File: src/rtl/pcomp_dma_arbiter_if.sv
// Purpose: bundles the requester-side and engine-side signals of the pcomp DMA arbiter.
// Latency: none, wiring only.
// Backpressure: none here; the engine paces transfers with ack/done/valid.
interface pcomp_dma_arbiter_if #(
    parameter int NUM_REQ = 4
);
    logic [NUM_REQ-1:0]    req_i;
    logic [NUM_REQ*32-1:0] req_addr_i;
    logic [NUM_REQ*8-1:0]  req_len_i;
    logic [NUM_REQ-1:0]    req_ack_o;
    logic [NUM_REQ-1:0]    req_done_o;
    logic [NUM_REQ-1:0]    req_valid_o;
    logic [31:0]           req_data_o;
    logic                  dma_req_o;
    logic                  dma_ack_i;
    logic                  dma_done_i;
    logic [31:0]           dma_addr_o;
    logic [7:0]            dma_len_o;
    logic [31:0]           dma_data_i;
    logic                  dma_valid_i;
    logic [NUM_REQ-1:0]    grant_o;
    logic [31:0]           STATUS;

    // Arbiter side
    modport slave (
        input  req_i, req_addr_i, req_len_i,
        input  dma_ack_i, dma_done_i, dma_data_i, dma_valid_i,
        output req_ack_o, req_done_o, req_valid_o, req_data_o,
        output dma_req_o, dma_addr_o, dma_len_o, grant_o, STATUS
    );

    // Requesters plus engine side
    modport master (
        output req_i, req_addr_i, req_len_i,
        output dma_ack_i, dma_done_i, dma_data_i, dma_valid_i,
        input  req_ack_o, req_done_o, req_valid_o, req_data_o,
        input  dma_req_o, dma_addr_o, dma_len_o, grant_o, STATUS
    );
endinterface

File: src/rtl/pcomp_dma_arbiter.sv
// Purpose: round-robin share of one DMA read engine among NUM_REQ pcomp tables.
// Latency: request to dma_req_o one cycle; ack/done/valid steered combinationally.
// Backpressure: engine paces everything; requesters hold req until acked.
module pcomp_dma_arbiter #(
    parameter int NUM_REQ = 4
) (
    input  logic                 clk_i,
    input  logic                 reset_i,
    pcomp_dma_arbiter_if.slave   bus
);
    localparam int IW = (NUM_REQ > 1) ? $clog2(NUM_REQ) : 1;

    typedef enum logic [1:0] {S_IDLE, S_REQ, S_XFER} state_t;

    state_t             r_state;
    state_t             w_state_nxt;
    logic [NUM_REQ-1:0] r_grant;
    logic [IW-1:0]      r_gidx;
    logic [IW-1:0]      r_last;
    logic [31:0]        r_addr;
    logic [7:0]         r_len;
    logic               r_dma_req;
    logic [8:0]         r_beats;
    logic [7:0]         r_last_beats;
    logic               r_len_mis;
    logic               r_stray_done;
    logic               r_stray_valid;

    logic               w_sel_vld;
    logic [IW-1:0]      w_sel_idx;
    logic [8:0]         w_beats_nxt;
    logic [8:0]         w_exp_beats;
    logic [NUM_REQ-1:0] w_ack;
    logic [NUM_REQ-1:0] w_done;
    logic [NUM_REQ-1:0] w_valid;

    // Round-robin pick: first set request bit above the last owner, wrapping
    always_comb begin
        w_sel_vld = 1'b0;
        w_sel_idx = '0;
        for (int i = 1; i <= NUM_REQ; i++) begin
            if (!w_sel_vld && bus.req_i[(int'(r_last) + i) % NUM_REQ]) begin
                w_sel_vld = 1'b1;
                w_sel_idx = IW'((int'(r_last) + i) % NUM_REQ);
            end
        end
    end

    // Beat count including the current strobe, saturating; length 0 encodes 256
    always_comb begin
        w_beats_nxt = r_beats;
        if (bus.dma_valid_i && (r_beats != 9'd511)) begin
            w_beats_nxt = r_beats + 9'd1;
        end
        w_exp_beats = (r_len == 8'd0) ? 9'd256 : {1'b0, r_len};
    end

    // State register
    always_ff @(posedge clk_i) begin
        if (reset_i) begin
            r_state <= S_IDLE;
        end else begin
            r_state <= w_state_nxt;
        end
    end

    // Next-state: ack wins over a coincident done in REQ
    always_comb begin
        w_state_nxt = r_state;
        case (r_state)
            S_IDLE: if (w_sel_vld)      w_state_nxt = S_REQ;
            S_REQ:  if (bus.dma_ack_i)  w_state_nxt = S_XFER;
            S_XFER: if (bus.dma_done_i) w_state_nxt = S_IDLE;
            default:                    w_state_nxt = S_IDLE;
        endcase
    end

    // Combinational steering of engine handshakes to the current owner only
    always_comb begin
        w_ack   = '0;
        w_done  = '0;
        w_valid = '0;
        if (r_state == S_REQ && bus.dma_ack_i) begin
            w_ack = r_grant;
        end
        if (r_state == S_XFER) begin
            if (bus.dma_done_i)  w_done  = r_grant;
            if (bus.dma_valid_i) w_valid = r_grant;
        end
    end

    // Grant/latch, beat counting and sticky protocol-error flags
    always_ff @(posedge clk_i) begin
        if (reset_i) begin
            r_grant       <= '0;
            r_gidx        <= '0;
            r_last        <= IW'(NUM_REQ - 1);
            r_addr        <= '0;
            r_len         <= '0;
            r_dma_req     <= 1'b0;
            r_beats       <= '0;
            r_last_beats  <= '0;
            r_len_mis     <= 1'b0;
            r_stray_done  <= 1'b0;
            r_stray_valid <= 1'b0;
        end else begin
            case (r_state)
                S_IDLE: begin
                    if (w_sel_vld) begin
                        r_grant   <= NUM_REQ'(1) << w_sel_idx;
                        r_gidx    <= w_sel_idx;
                        r_addr    <= bus.req_addr_i[32*w_sel_idx +: 32];
                        r_len     <= bus.req_len_i[8*w_sel_idx +: 8];
                        r_dma_req <= 1'b1;
                    end
                end
                S_REQ: begin
                    if (bus.dma_ack_i) begin
                        r_dma_req <= 1'b0;
                        r_beats   <= '0;
                    end
                end
                S_XFER: begin
                    r_beats <= w_beats_nxt;
                    if (bus.dma_done_i) begin
                        r_last_beats <= w_beats_nxt[7:0];
                        if (w_beats_nxt != w_exp_beats) begin
                            r_len_mis <= 1'b1;
                        end
                        r_last  <= r_gidx;
                        r_grant <= '0;
                    end
                end
                default: ;
            endcase
            if (bus.dma_done_i && r_state != S_XFER) begin
                r_stray_done <= 1'b1;
            end
            if (bus.dma_valid_i && r_state != S_XFER) begin
                r_stray_valid <= 1'b1;
            end
        end
    end

    assign bus.req_ack_o   = w_ack;
    assign bus.req_done_o  = w_done;
    assign bus.req_valid_o = w_valid;
    assign bus.req_data_o  = bus.dma_data_i;
    assign bus.dma_req_o   = r_dma_req;
    assign bus.dma_addr_o  = r_addr;
    assign bus.dma_len_o   = r_len;
    assign bus.grant_o     = r_grant;
    assign bus.STATUS      = {16'd0, r_last_beats, 5'd0, r_stray_valid, r_stray_done, r_len_mis};
endmodule

File: src/flat_wrapper.sv
// flat-port wrapper written by rule: the top's interface ports become plain ports
module pcomp_dma_arbiter_flat 
#(
    parameter int NUM_REQ = 4
)
  (clk_i, reset_i, bus_req_i, bus_req_addr_i, bus_req_len_i, bus_dma_ack_i, bus_dma_done_i, bus_dma_data_i, bus_dma_valid_i, bus_req_ack_o, bus_req_done_o, bus_req_valid_o, bus_req_data_o, bus_dma_req_o, bus_dma_addr_o, bus_dma_len_o, bus_grant_o, bus_STATUS);
  pcomp_dma_arbiter_if #(.NUM_REQ(NUM_REQ)) bus_i ();
  input  logic clk_i;
  input  logic reset_i;
  input wire logic [$bits(bus_i.req_i)-1:0] bus_req_i;
  input wire logic [$bits(bus_i.req_addr_i)-1:0] bus_req_addr_i;
  input wire logic [$bits(bus_i.req_len_i)-1:0] bus_req_len_i;
  input wire logic [$bits(bus_i.dma_ack_i)-1:0] bus_dma_ack_i;
  input wire logic [$bits(bus_i.dma_done_i)-1:0] bus_dma_done_i;
  input wire logic [$bits(bus_i.dma_data_i)-1:0] bus_dma_data_i;
  input wire logic [$bits(bus_i.dma_valid_i)-1:0] bus_dma_valid_i;
  output wire logic [$bits(bus_i.req_ack_o)-1:0] bus_req_ack_o;
  output wire logic [$bits(bus_i.req_done_o)-1:0] bus_req_done_o;
  output wire logic [$bits(bus_i.req_valid_o)-1:0] bus_req_valid_o;
  output wire logic [$bits(bus_i.req_data_o)-1:0] bus_req_data_o;
  output wire logic [$bits(bus_i.dma_req_o)-1:0] bus_dma_req_o;
  output wire logic [$bits(bus_i.dma_addr_o)-1:0] bus_dma_addr_o;
  output wire logic [$bits(bus_i.dma_len_o)-1:0] bus_dma_len_o;
  output wire logic [$bits(bus_i.grant_o)-1:0] bus_grant_o;
  output wire logic [$bits(bus_i.STATUS)-1:0] bus_STATUS;
  assign bus_i.req_i = bus_req_i;
  assign bus_i.req_addr_i = bus_req_addr_i;
  assign bus_i.req_len_i = bus_req_len_i;
  assign bus_i.dma_ack_i = bus_dma_ack_i;
  assign bus_i.dma_done_i = bus_dma_done_i;
  assign bus_i.dma_data_i = bus_dma_data_i;
  assign bus_i.dma_valid_i = bus_dma_valid_i;
  assign bus_req_ack_o = bus_i.req_ack_o;
  assign bus_req_done_o = bus_i.req_done_o;
  assign bus_req_valid_o = bus_i.req_valid_o;
  assign bus_req_data_o = bus_i.req_data_o;
  assign bus_dma_req_o = bus_i.dma_req_o;
  assign bus_dma_addr_o = bus_i.dma_addr_o;
  assign bus_dma_len_o = bus_i.dma_len_o;
  assign bus_grant_o = bus_i.grant_o;
  assign bus_STATUS = bus_i.STATUS;
  pcomp_dma_arbiter #(.NUM_REQ(NUM_REQ)) u_core (.clk_i(clk_i), .reset_i(reset_i), .bus(bus_i));
endmodule
File: config.mk
export PLATFORM = asap7
export DESIGN_NAME = pcomp_dma_arbiter_flat
export DESIGN_NICKNAME = d
export VERILOG_FILES = /design/src/rtl/pcomp_dma_arbiter_if.sv /design/src/rtl/pcomp_dma_arbiter.sv /design/src/flat_wrapper.sv
export SDC_FILE = /design/constraint.sdc
export NUM_CORES = 1
export LEC_CHECK = 0
export BUFFER_PORTS_ARGS = -buffer_cell BUFx2_ASAP7_75t_R
export CORE_ASPECT_RATIO = 1.25
export CORE_MARGIN = 1.2
export CORE_UTILIZATION = 28
export CORNER = TC
export CTS_CLUSTER_DIAMETER = 25
export DETAILED_ROUTE_END_ITERATION = 12
export GPL_ROUTABILITY_DRIVEN = 0
export SYNTH_ARGS = -nofsm -noshare
export SYNTH_HDL_FRONTEND = slang
export SYNTH_SLANG_ARGS = --single-unit
File: constraint.sdc
# times in ps, capacitances in fF
create_clock -name clk_i -period 850 [get_ports clk_i]
set_input_delay 0 -clock clk_i [delete_from_list [all_inputs] [get_ports clk_i]]
set_output_delay 0 -clock clk_i [all_outputs]
set_load 3 [all_outputs]
# Word level (Yosys, flattened, before mapping)

Cells that the tools add are included.

Add/subtract/negate cells: 5
$mul: 0
Div/mod/pow operators: 0
Magnitude comparators: 4
Equal/unequal tests: 8
Shift operators: 3
Muxes and demuxes: 39
Bitwise gates (word level): 4
Reduce and logical (&&, ||, !) cells: 26

Operators with widths:

| operator            | number |
|---|---|
| $shiftx 128x8->32   | 1 |
| $shiftx 32x6->8     | 1 |
| $mux 4              | 7 |
| $mux 9              | 3 |
| $pmux 9 s2          | 1 |
| $lt 3x4->1 const B  | 4 |
| $mux 1              | 14 |
| $mux 2              | 7 |
| $reduce_and 3->1    | 4 |
| $add 9x1->9 const B | 1 |
| $ne 9x9->1          | 1 |
| $ne 9x9->1 const B  | 1 |
| $bmux 1 s2          | 4 |
| $logic_not 8->1     | 1 |
| $pmux 4 s2          | 1 |
| $reduce_or 2->1     | 4 |
| $logic_and 1x1->1   | 7 |
| $ne 2x2->1 const B  | 3 |
| $pmux 2 s3          | 1 |
| $reduce_and 2->1    | 3 |
| $reduce_bool 2->1   | 3 |
| $add 2x1->2 const B | 2 |
| $add 2x2->2 const B | 2 |
| $and 1x1->1 const A | 4 |
| 7 further kinds     | 9 |

Flip-flop bits (word level): 71
Bits in latches: 0
Memory bits (writable): 0
Memory bits (read-only): 0
Input bits: 201
Output and inout port bits: 121
Word-level logic and storage cells: 101
Memories: 0

# Depth between registers and ports, before layout

Gate-level depths: netlist (run 1).

Depth after elaboration: 19
Depth in mapped cells: 8
Mapped depth without buffers: 6

# Least setup slack after synthesis (run 1)

OpenSTA, ideal clock, no wires.

Path type: reg-to-reg
Start: register u_core.r_beats[6]
End: register u_core.r_len_mis
Setup time: 5.7 ps
Data arrival time: 284.5 ps
Data required time: 844.3 ps
Slack: 559.8 ps
Cell stages (with the launch flop): 8
Buffers on the path: 1
Clock period less this slack: 290.2 ps
Cell sequence: DFFHQNx1 > BUFx6f > OR5x1 > OA211x2 > NOR2x1 > XNOR2x2 > OR5x1 > OA21x2

Cells in the longest elaborated chain, start to end: 5
Elaborated cells on any way between the ends: 6
Classes of those cells: add/sub (1); eq/ne (2); mux (1); reduce/logical (2)

Ends and longest elaborated chain:

| element                                             | RTL line                 | source |
|---|---|---|
| start, declared                                     | pcomp_dma_arbiter.sv:23  | `logic [8:0] r_beats;` |
| start signal, assigned                              | pcomp_dma_arbiter.sv:124 | `r_beats <= w_beats_nxt;` |
| branches (longest 2 deep; another with $add 9x1->9) | -                        |  |
| $mux 9 *                                            | pcomp_dma_arbiter.sv:52  | `if (bus.dma_valid_i && (r_beats != 9'd511)) begin` |
| $ne 9x9->1 *                                        | pcomp_dma_arbiter.sv:127 | `if (w_beats_nxt != w_exp_beats) begin` |
| $reduce_and 3->1 (no line) *                        | -                        |  |
| end signal, assigned                                | pcomp_dma_arbiter.sv:103 | `r_len_mis <= 1'b0;` |
| end signal, assigned                                | pcomp_dma_arbiter.sv:128 | `r_len_mis <= 1'b1;` |
| end, declared                                       | pcomp_dma_arbiter.sv:25  | `logic r_len_mis;` |

Mark *: on every way between the ends.
A chain may end at the register's enable or synchronous reset.

# Final worst setup path (run 1)

Start: register u_core.r_last[1]
End: register u_core.r_addr[31], in the netlist u_core.bus.dma_addr_o[31]

Cells in the longest elaborated chain, start to end: 15
Elaborated cells on any way between the ends: 32
Classes of those cells: add/sub (4); shift (1); mux (20); reduce/logical (7)

Ends and longest elaborated chain:

| element                                                      | RTL line                                         | source |
|---|---|---|
| start, declared                                              | pcomp_dma_arbiter.sv:19                          | `logic [IW-1:0] r_last;` |
| start signal, assigned                                       | pcomp_dma_arbiter.sv:97                          | `r_last <= IW'(NUM_REQ - 1);` |
| start signal, assigned                                       | pcomp_dma_arbiter.sv:130                         | `r_last <= r_gidx;` |
| $add 2x1->2                                                  | pcomp_dma_arbiter.sv:42, pcomp_dma_arbiter.sv:44 |  |
| $bmux 1 s2                                                   | pcomp_dma_arbiter.sv:42                          | `if (!w_sel_vld && bus.req_i[(int'(r_last) + i) % NUM_REQ]) begin` |
| $mux 1 (implied by the code) (2 in a row)                    | pcomp_dma_arbiter.sv:42                          |  |
| $mux 1                                                       | pcomp_dma_arbiter.sv:42                          |  |
| $logic_not 1->1                                              | pcomp_dma_arbiter.sv:42                          |  |
| $logic_and 1x1->1                                            | pcomp_dma_arbiter.sv:42                          |  |
| $mux 1                                                       | pcomp_dma_arbiter.sv:42                          |  |
| $logic_not 1->1                                              | pcomp_dma_arbiter.sv:42                          |  |
| $logic_and 1x1->1                                            | pcomp_dma_arbiter.sv:42                          |  |
| $mux 1                                                       | pcomp_dma_arbiter.sv:42                          |  |
| $logic_not 1->1                                              | pcomp_dma_arbiter.sv:42                          |  |
| $logic_and 1x1->1                                            | pcomp_dma_arbiter.sv:42                          |  |
| $mux 2 / $mux 1 (equally long branches)                      | pcomp_dma_arbiter.sv:42                          |  |
| $shiftx 128x8->32 / $reduce_and 2->1 (equally long branches) | -                                                |  |
| end signal, assigned                                         | pcomp_dma_arbiter.sv:112                         | `r_addr <= bus.req_addr_i[32*w_sel_idx +: 32];` |
| end, declared                                                | pcomp_dma_arbiter.sv:20                          | `logic [31:0] r_addr;` |

Several ways; a longest one is shown, not always the timed one. The select of a mux whose other input is x is not followed.

==> impl_metrics.py, run 1 <==
metrics = {
    "outcome": {
        "status": "completed",
    },
    "logic_synthesis": {
        "yosys-top-cells-count": "BUFx2 (108), AND2x2 (99), DFFHQNx1 (71), INVx1 (70), NAND2x1 (55)",
        "synth_top_area_share": 0.263,
        "ys.flop_type": "DFFHQNx1",
        "netlist_instances": 698,
        "synth.area.top_cells": "DFFHQNx1 (26%), AND2x2 (11%), BUFx2 (10%), OA211x2 (7.7%), OA22x2 (7.4%)",
        "syn_area_um2": 78.6,
        "ys_types": 31,
        "ys_seq_area_frac": 0.263,
        "avgSynthCellArea_um2": 0.113,
        "synth_most_common_cell": "BUFx2",
        "synthArstFlopShare": 0,
        "yosys.area.top_type": "DFFHQNx1",
        "ys_ff_latch": 71,
        "yosys_warnings": 1,
    },
    "setup_path": {
        "regToRegSetupSlack_ps": 457,
        "worstSetupEndpointType": "register",
        "crit_arrival_ps": 444,
        "crit_required_ps": 901,
        "r2r_cells": 7,
        "worstReg2RegEnd": "u_core.bus.dma_addr_o[31]",
        "cp_max_fo": 83,
        "rr_startpoint": "u_core.r_last[1]",
        "path_class": "register to register",
        "critPathLaunchType": "register",
    },
    "worst_hold_path": {
        "holdCritStartpoint": "bus_dma_data_i[18]",
        "hp-class": "input pin to primary output",
        "min_to": "bus_req_data_o[18]",
        "hold_depth": 0,
    },
    "floorplan": {
        "io_pins": 322,
        "start_util": 0.287,
        "die_area_um2": 367,
        "rows": 68,
        "fp.dieH_um": 21.1,
        "die_width_um": 17.4,
        "core_um2": 274,
    },
    "layout": {
        "n_fill_cell": 1443,
        "layout-drive-gt1-share": 0.564,
        "final_util": 0.349,
        "final_net_count": 1071,
        "post-route-cell-area_um2": 95.4,
        "diodes": 0,
        "area_growth_pct": 21.4,
    },
    "route": {
        "drcViolationCount": 0,
        "routedWlPerCell_um": 2.36,
        "wl_um": 2380,
        "vias": 6812,
        "firstDrtPassIters": 4,
        "viasPerCell": 6.76,
        "drt_iter0_markers": 98,
        "postRouteAntennaNets": 0,
    },
    "power_and_ir_drop": {
        "power.density_nw_per_um2": 3300,
        "seq_power_share": 0.388,
        "p_leak_nw": 80.6,
        "internal_power_w": 0.000213,
        "power_frac_clock": 0.229,
        "swShare": 0.321,
        "power.switching_w": 0.000101,
        "peakVddDrop_v": 0.000721,
        "pwr-share-comb": 0.384,
    },
    "grt": {
        "grt_pass1_vias": 6895,
        "grt-busiest-layer": "M3",
        "grt_util_all_layers": 0.0774,
        "grt_pass1_wl_um": 3610,
        "grt_overflow": 0,
        "grt_use_m4": 0.0423,
        "m2_usage": 0.144,
        "grt_max_degree": 89,
        "grt_use_m3": 0.152,
    },
    "timing": {
        "slew_headroom": 0.0551,
        "skew_ps": 3.75,
        "setup_viol": 0,
        "timing.fmax_mhz": 2550,
        "fin_crit_sh": 0.462,
        "layout_min_cycle_time_ps": 393,
        "rsz0062_at_grt": "no",
        "slew_viol_final": 0,
        "hold_viol": 0,
        "final.setup.tns_ps": 0,
        "worstMarginPinSlew_ps": 302,
    },
    "clocking": {
        "cts_htree_levels": 3,
        "cts_tree": "built",
        "ctsLongestPathBuffers": 2,
        "clk_pin_slew_ps": 23,
        "clock_sinks": 71,
        "post_cts_resized": 0,
        "clk_latency_ps": 63,
        "cts-buffers-inserted": 9,
        "cts_root_buf": "BUFx4",
    },
    "place": {
        "dpl-instance-area_um2": 93.0,
        "port_buffers": 236,
        "hpwlAfterDp_um": 1750,
    },
    "run": {
        "maxCapViolCount": 0,
    },
}
## worst max-delay path by stage
stage / startpoint / endpoint / slack (ps) / depth (start not counted)
final: u_core.r_last[1] / u_core.bus.dma_addr_o[31] / 457 / 7
after floorplan: u_core.r_beats[6] / u_core.r_len_mis / 560 / 7
after CTS: u_core.r_last[1] / u_core.bus.dma_addr_o[27] / 494 / 7
after global routing: u_core.r_last[1] / u_core.bus.dma_addr_o[31] / 454 / 7
after global placement: u_core.r_last[1] / u_core.bus.dma_addr_o[27] / 490 / 7
after detailed placement: u_core.r_last[1] / u_core.bus.dma_addr_o[27] / 493 / 7
## power groups by stage
stage | logic, W | clock network (W) | registers, W
4_1_cts | 0.000120 | 0.0000739 | 0.000122
3_3_place_gp | 0.000119 | 0 | 0.000126
3_5_place_dp | 0.000119 | 0 | 0.000126
6_report | 0.000121 | 0.0000719 | 0.000122
5_1_grt | 0.000127 | 0.0000764 | 0.000123
2_1_floorplan | 0.0000966 | 0 | 0.000124
## layout by cell type (no fill, tap or decap), types with 9 or more instances in the layout
cell	synthesis	routed
NAND2x1	55	55
AND3x1	20	20
OA22x2	40	40
OA21x2	18	18
DFFHQNx1	71	71
BUFx2	108	247
BUFx4	0	9
AND2x2	99	99
OA211x2	52	52
AO22x1	40	40
OR2x2	9	9
AO21x1	52	52
INVx1	70	69
TIELOx1	1	21
NOR2x1	14	14
## layer usage
layer  wire length (um)  vias up
M7                    0        -
M6                    1        0
M5                  201        8
M4                  276      223
M3                 1090      469
M2                  802     3466
M1                    -     2646
## state kept, by name, indices dropped and copies added (netlist names)
| name | cells |
|---|---|
| u_core.bus.dma_req_o | 1 |
| u_core.r_last_beats | 8 |
| u_core.bus.grant_o | 4 |
| u_core.r_gidx | 2 |
| u_core.r_stray_done | 1 |
| u_core.bus.dma_len_o | 8 |
| u_core.r_state | 2 |
| u_core.r_len_mis | 1 |
| u_core.bus.dma_addr_o | 32 |
| u_core.r_beats | 9 |
| u_core.r_last | 2 |
| u_core.r_stray_valid | 1 |
## worst max-delay path, stage by stage (launching register included)
cell and delay, ps:
DFFHQNx1 56, INVx1 22, OA211x2 48, OAI21x1 14
BUFx3 54, AO22x1 61, OA22x2 24, OA211x2 25
## metrics by stage
step	worst slack, ps	hold slack, ps	power [W]	cells
after global placement	490	0.0617	0.000245	985
after floorplan	560	15.6	0.000221	718
after CTS	494	0.0617	0.000316	1007
final	457	0.0605	0.000314	1007
after detailed placement	493	0.0617	0.000245	985
after global routing	454	0.0671	0.000326	1007
## repair_timing
item,in CTS,in global routing
hold buffers,10,0
hold endpoints to repair,11,0
setup buffers,0,0
## kinds of logic after synthesis
logic type      Yosys count  share of synthesized area
flops                    71                      0.263
xor+xnor                 11                     0.0230
buf+inv                 180                      0.142
compound gates          216                      0.322
other cells               1                   0.000557
simple gates            219                      0.248
## area by class of cell
| cell class | instances | area (um^2) | area share |
|---|---|---|---|
| Multi-Input combinational cell | 446 | 46.6 | 0.489 |
| Sequential cell | 71 | 20.7 | 0.217 |
| Timing Repair Buffer | 251 | 18.4 | 0.193 |
| Tap cell | 136 | 3.97 | 0.0416 |
| Inverter | 70 | 3.08 | 0.0323 |
| Clock buffer | 12 | 1.63 | 0.0171 |
| Tie cell | 21 | 0.919 | 0.00963 |
Power figures use the tool's default switching activity.
==> run 2, diff against run 1 <==
ABC_AREA = 1   (was default)
clock period = 390 ps   (was 850 ps; I/O delays follow)
==> impl_metrics.py, run 2 <==
metrics = {
    "outcome": {
        "status": "completed",
    },
    "timing": {
        "slew_viol_final": 0,
        "final.setup.tns_ps": 0,
        "rsz0062_at_grt": "no",
        "setup_viol": 0,
        "fin_crit_sh": 0.963,
        "skew_ps": 3.81,
        "timing.fmax_mhz": 2660,
        "slew_headroom": 0.507,
        "worstMarginPinSlew_ps": 158,
        "layout_min_cycle_time_ps": 375,
        "hold_viol": 0,
    },
    "setup_path": {
        "cp_max_fo": 13,
        "path_class": "register to register",
        "startpoint": "u_core.r_last[0]",
        "crit_end": "u_core.bus.dma_addr_o[29]",
        "rr_startpoint": "u_core.r_last[0]",
        "r2r_cells": 15,
        "crit_arrival_ps": 427,
        "worstReg2RegEnd": "u_core.bus.dma_addr_o[29]",
        "critPathLaunchType": "register",
        "worstSetupEndpointType": "register",
        "regToRegSetupSlack_ps": 15,
        "crit_required_ps": 442,
    },
    "logic_synthesis": {
        "synth_comb_area_leader": "compound AO/OA/AOI/OAI gates",
        "ys_ff_latch": 71,
        "avgSynthCellArea_um2": 0.107,
        "synth_fa_ha_area_frac": 0,
        "netlist_instances": 819,
        "ys.flop_type": "DFFHQNx1",
        "synth_top_area_share": 0.236,
        "yosys.area.top_type": "DFFHQNx1",
        "yosys-top-cells-count": "INVx1 (122), AOI21x1 (118), BUFx2 (95), NAND2x1 (89), OAI21x1 (80)",
        "synth.area.top_cells": "DFFHQNx1 (24%), AOI21x1 (16%), OAI21x1 (11%), NAND2x1 (8.9%), BUFx2 (7.9%)",
        "synth_most_common_cell": "INVx1",
        "synthSimpleGateAreaFrac": 0.227,
        "yosys_warnings": 1,
        "synth-compound-area-share": 0.370,
        "ys_seq_area_frac": 0.236,
        "synthArstFlopShare": 0,
        "synth_xor_area_frac": 0.00916,
        "ys_types": 27,
        "syn_area_um2": 87.6,
    },
    "clocking": {
        "clk_latency_ps": 65,
        "cts-buffers-inserted": 9,
        "cts_tree": "built",
        "ctsLongestPathBuffers": 2,
        "cts_root_buf": "BUFx4",
        "clk_pin_slew_ps": 25,
        "clock_sinks": 71,
        "cts_htree_levels": 3,
    },
    "layout": {
        "final_net_count": 1553,
        "final_common_cell": "BUFx2",
        "seqCellArea_um2": 20.7,
        "multi_input_area_um2": 53.4,
        "diodes": 0,
        "layout-drive-gt1-share": 0.514,
        "largest_reg_flops": 32,
        "post-route-cell-area_um2": 133,
        "area_growth_pct": 51.3,
        "n_fill_cell": 1423,
        "final_cells": 1501,
        "final_cell_mix": "BUFx2 (583), INVx1 (119), AOI21x1 (118)",
    },
    "route": {
        "postRouteAntennaNets": 0,
        "drt_iter0_markers": 65,
        "wl_um": 2960,
        "viasPerCell": 6.15,
        "vias": 9236,
        "firstDrtPassIters": 4,
        "routedWlPerCell_um": 1.97,
        "drcViolationCount": 0,
    },
    "floorplan": {
        "die_area_um2": 404,
        "fp.dieH_um": 22.2,
        "start_util": 0.286,
        "rows": 72,
        "die_width_um": 18.2,
        "io_pins": 322,
        "core_um2": 307,
    },
    "grt": {
        "grt_util_all_layers": 0.0791,
        "grt_pass1_wl_um": 4070,
        "grt_pass1_vias": 8389,
        "grt_max_degree": 50,
        "grt_overflow": 0,
    },
    "place": {
        "hpwlAfterDp_um": 1920,
        "dpl-instance-area_um2": 104,
        "port_buffers": 236,
        "placed_cells": 1130,
    },
    "power_and_ir_drop": {
        "peakVddDrop_v": 0.00186,
        "power.density_nw_per_um2": 6760,
        "power_w": 0.000895,
        "p_leak_nw": 114,
    },
    "worst_hold_path": {
        "hp-class": "input pin to primary output",
        "hold_depth": 0,
    },
    "run": {
        "maxCapViolCount": 0,
    },
}
==> run 2: stage by stage <==
step | util | hold slack (ps) | worst slack (ps)
6_report | 0.432 | 0.0616 | 14.6
5_1_grt | 0.432 | 0.0744 | 1.62
3_5_place_dp | 0.338 | 0.0617 | 16.5
2_1_floorplan | - | 13.2 | 49.0
4_1_cts | 0.398 | -31.8 | 5.85
3_3_place_gp | 0.338 | 0.0617 | 17.6
==> run 2: worst min path at each step <==
stage,startpoint,end
after floorplan,bus_dma_ack_i,u_core.r_state[0]
after global placement,bus_dma_data_i[10],bus_req_data_o[10]
after detailed placement,bus_dma_data_i[10],bus_req_data_o[10]
after CTS,bus_req_addr_i[78],u_core.bus.dma_addr_o[14]
after global routing,bus_dma_data_i[23],bus_req_data_o[23]
final,bus_dma_data_i[4],bus_req_data_o[4]
==> run 2: area by class of cell <==
class                           count  share of cell area
Multi-Input combinational cell    518               0.403
Timing Repair Buffer              608               0.348
Sequential cell                    71               0.156
Inverter                          123              0.0410
Tap cell                          144              0.0317
Clock buffer                       12              0.0102
Tie cell                           21             0.00693
Clock inverter                      4             0.00242
==> run 2: power breakdown <==
part	internal [W]	total, W	switching (W)
clock network	0.0000662	0.000151	0.0000852
registers	0.000254	0.000272	0.0000176
logic	0.000215	0.000472	0.000257
==> run 2: per-layer routing <==
| layer | wire [um] | track usage |
|---|---|---|
| M2 | 915 | 0.151 |
| M3 | 1510 | 0.164 |
| M4 | 349 | 0.0390 |
| M5 | 192 | 0.0307 |
| M6 | 1 | 0.000471 |
| M7 | 0 | 0 |
==> run 2: timing repair <==
action                                 CTS  global route
hold buffers                           230           118
endpoints found under the hold margin   44            40
setup buffers                            0             3
gates resized for setup                  0            26
setup endpoints to repair                0            39
==> run 2: worst max-delay path: stages (launching register included) <==
cell,delay [ps]
DFFHQNx1,56
BUFx6f,27
NAND2x1,18
OAI21x1,15
NAND2x1,19
NAND2x1,18
NOR2x1,18
NOR3x1,26
BUFx3,29
NOR2x2,24
BUFx12f,27
NAND2x1,13
AOI21x1,12
BUFx2,23
NOR2x1,13
AOI21x1,14
==> run 2: logic make-up (layout without fill, tap and decap cells) <==
| family | after synthesis | in the layout |
|---|---|---|
| AOI/OAI and AO/OA | 295 | 295 |
| xor gates and xnor gates | 5 | 5 |
| buffers and inverters | 230 | 747 |
| DFF | 71 | 71 |
| other | 1 | 21 |
| and+or+nand+nor | 217 | 218 |
==> run 3, diff against run 2 <==
CTS_BUF_LIST = BUFx8_ASAP7_75t_R   (was default)
==> impl_metrics.py, run 3 (synthesized netlist as in run 2, its figures left out) <==
metrics = {
    "outcome": {
        "status": "completed",
    },
    "power_and_ir_drop": {
        "power.density_nw_per_um2": 7350,
        "p_leak_nw": 104,
        "peakVddDrop_v": 0.00195,
    },
    "route": {
        "routedWlPerCell_um": 1.92,
        "postRouteAntennaNets": 0,
        "vias": 8244,
        "drcViolationCount": 0,
        "viasPerCell": 6.03,
        "drt_iter0_markers": 88,
        "wl_um": 2620,
        "firstDrtPassIters": 4,
    },
    "grt": {
        "grt_pass1_vias": 8339,
        "grt_util_all_layers": 0.0791,
        "grt_max_degree": 50,
        "grt_overflow": 0,
        "grt_pass1_wl_um": 4070,
    },
    "layout": {
        "final_cell_mix": "BUFx2 (455), INVx1 (121), AOI21x1 (118)",
        "n_fill_cell": 1507,
        "seqCellArea_um2": 20.7,
        "largest_reg_flops": 32,
        "multi_input_area_um2": 53.2,
        "area_growth_pct": 39.9,
        "final_common_cell": "BUFx2",
        "final_net_count": 1420,
        "layout-drive-gt1-share": 0.458,
        "diodes": 0,
        "final_util": 0.400,
    },
    "setup_path": {
        "path_class": "register to register",
        "crit_required_ps": 441,
        "crit_chain": "BUFx4f -> XOR2x2 -> NAND2x1 -> NAND2x1 -> NOR3x1 -> BUFx10 -> OAI21x1 -> AOI21x1 -> BUFx2 -> NOR2x1 -> AOI21x1 -> BUFx2",
        "crit_arrival_ps": 433,
        "crit_path_top_delay_cell": "DFFHQNx1",
        "cp_max_fo": 46,
        "critPathMaxStageDelay_ps": 52,
        "regToRegSetupSlack_ps": 8,
        "worstSetupEndpointType": "register",
        "critPathLaunchType": "register",
    },
    "clocking": {
        "clk_latency_ps": 55,
        "clk_pin_slew_ps": 16,
        "cts_htree_levels": 3,
        "cts_root_buf": "BUFx8",
        "cts_tree": "built",
        "clock_sinks": 71,
        "ctsLongestPathBuffers": 2,
        "cts-buffers-inserted": 9,
    },
    "floorplan": {
        "fp.dieH_um": 22.2,
        "core_um2": 307,
        "rows": 72,
        "die_area_um2": 404,
        "io_pins": 322,
        "die_width_um": 18.2,
        "start_util": 0.286,
    },
    "timing": {
        "worstMarginPinSlew_ps": 156,
        "slew_viol_final": 0,
        "fin_crit_sh": 0.978,
        "hold_ws_ps": 0.0616,
        "hold_viol": 0,
        "setup_viol": 0,
        "skew_ps": 3.45,
        "rsz0062_at_grt": "yes",
        "setup_slack_ps": 8.46,
        "timing.fmax_mhz": 2620,
        "slew_headroom": 0.513,
        "layout_min_cycle_time_ps": 382,
    },
    "worst_hold_path": {
        "hp-class": "input pin to primary output",
    },
    "place": {
        "pre_cts_ws_ps": 16.5,
        "hpwlAfterDp_um": 1920,
        "port_buffers": 236,
    },
    "run": {
        "maxCapViolCount": 0,
    },
}
-- run 3: final cells by class --
| cell class | instances | area share |
|---|---|---|
| inverters | 123 | 0.0441 |
| clock inverters | 5 | 0.00309 |
| multi-input cells | 517 | 0.434 |
| repair buffers | 476 | 0.293 |
| well taps | 144 | 0.0343 |
| flip-flops and latches | 71 | 0.169 |
| clock buffers | 11 | 0.0157 |
| tie cells | 21 | 0.00750 |
-- run 3: metrics by stage --
| stage | area (um^2) | setup TNS, ps | instances | power (W) |
|---|---|---|---|---|
| floorplan | 88.5 | 0 | 839 | 0.000584 |
| global placement | 104 | 0 | 1130 | 0.000658 |
| detailed placement | 104 | 0 | 1130 | 0.000659 |
| CTS | 122 | 0 | 1365 | 0.000903 |
| global route | 123 | -13.2 | 1368 | 0.000936 |
| finish | 123 | 0 | 1368 | 0.000900 |
-- run 3: routing by layer --
layer  up-vias  global-route usage  part of all wire  routed length, um
M7           -                   0                 0                  0
M6           0            0.000471           0.00038                  1
M5           6              0.0355             0.072                188
M4         187              0.0356              0.11                280
M3         477               0.164              0.48               1270
M2        4207               0.151              0.34                879
M1        3367                   -                 -                  -
-- run 3: path summary, 6_finish.rpt --
| path | from | end | cells past startpoint |
|---|---|---|---|
| max | u_core.r_last[0] | u_core.bus.dma_addr_o[9] | 12 |
| min | bus_dma_data_i[4] | bus_req_data_o[4] | 0 |
| max reg2reg | u_core.r_last[0] | u_core.bus.dma_addr_o[9] | 12 |
| min reg2reg | u_core.r_len_mis | u_core.r_len_mis | 1 |
-- run 3: critical path, delay by kind of cell (launching register included) --
kind | cells | cell delay [ps]
AO/OA/AOI/OAI | 3 | 57
XOR/XNOR | 1 | 43
buffers and inverters | 4 | 114
flip-flops | 1 | 51
AND/OR/NAND/NOR | 4 | 81
-- run 3: power by group --
| group | internal [W] | total (W) | switching [W] |
|---|---|---|---|
| logic | 0.000195 | 0.000439 | 0.000244 |
| registers | 0.000256 | 0.000274 | 0.0000176 |
| clock network | 0.000101 | 0.000187 | 0.0000867 |
| total | 0.000552 | 0.000900 | 0.000348 |
-- run 3: repair_timing --
item                                   in CTS  in global routing
setup buffers                               0                  3
setup endpoints to repair                   0                 40
endpoints found under the hold margin      43                  0
hold buffers                              219                  0
gates resized for setup                     0                  8
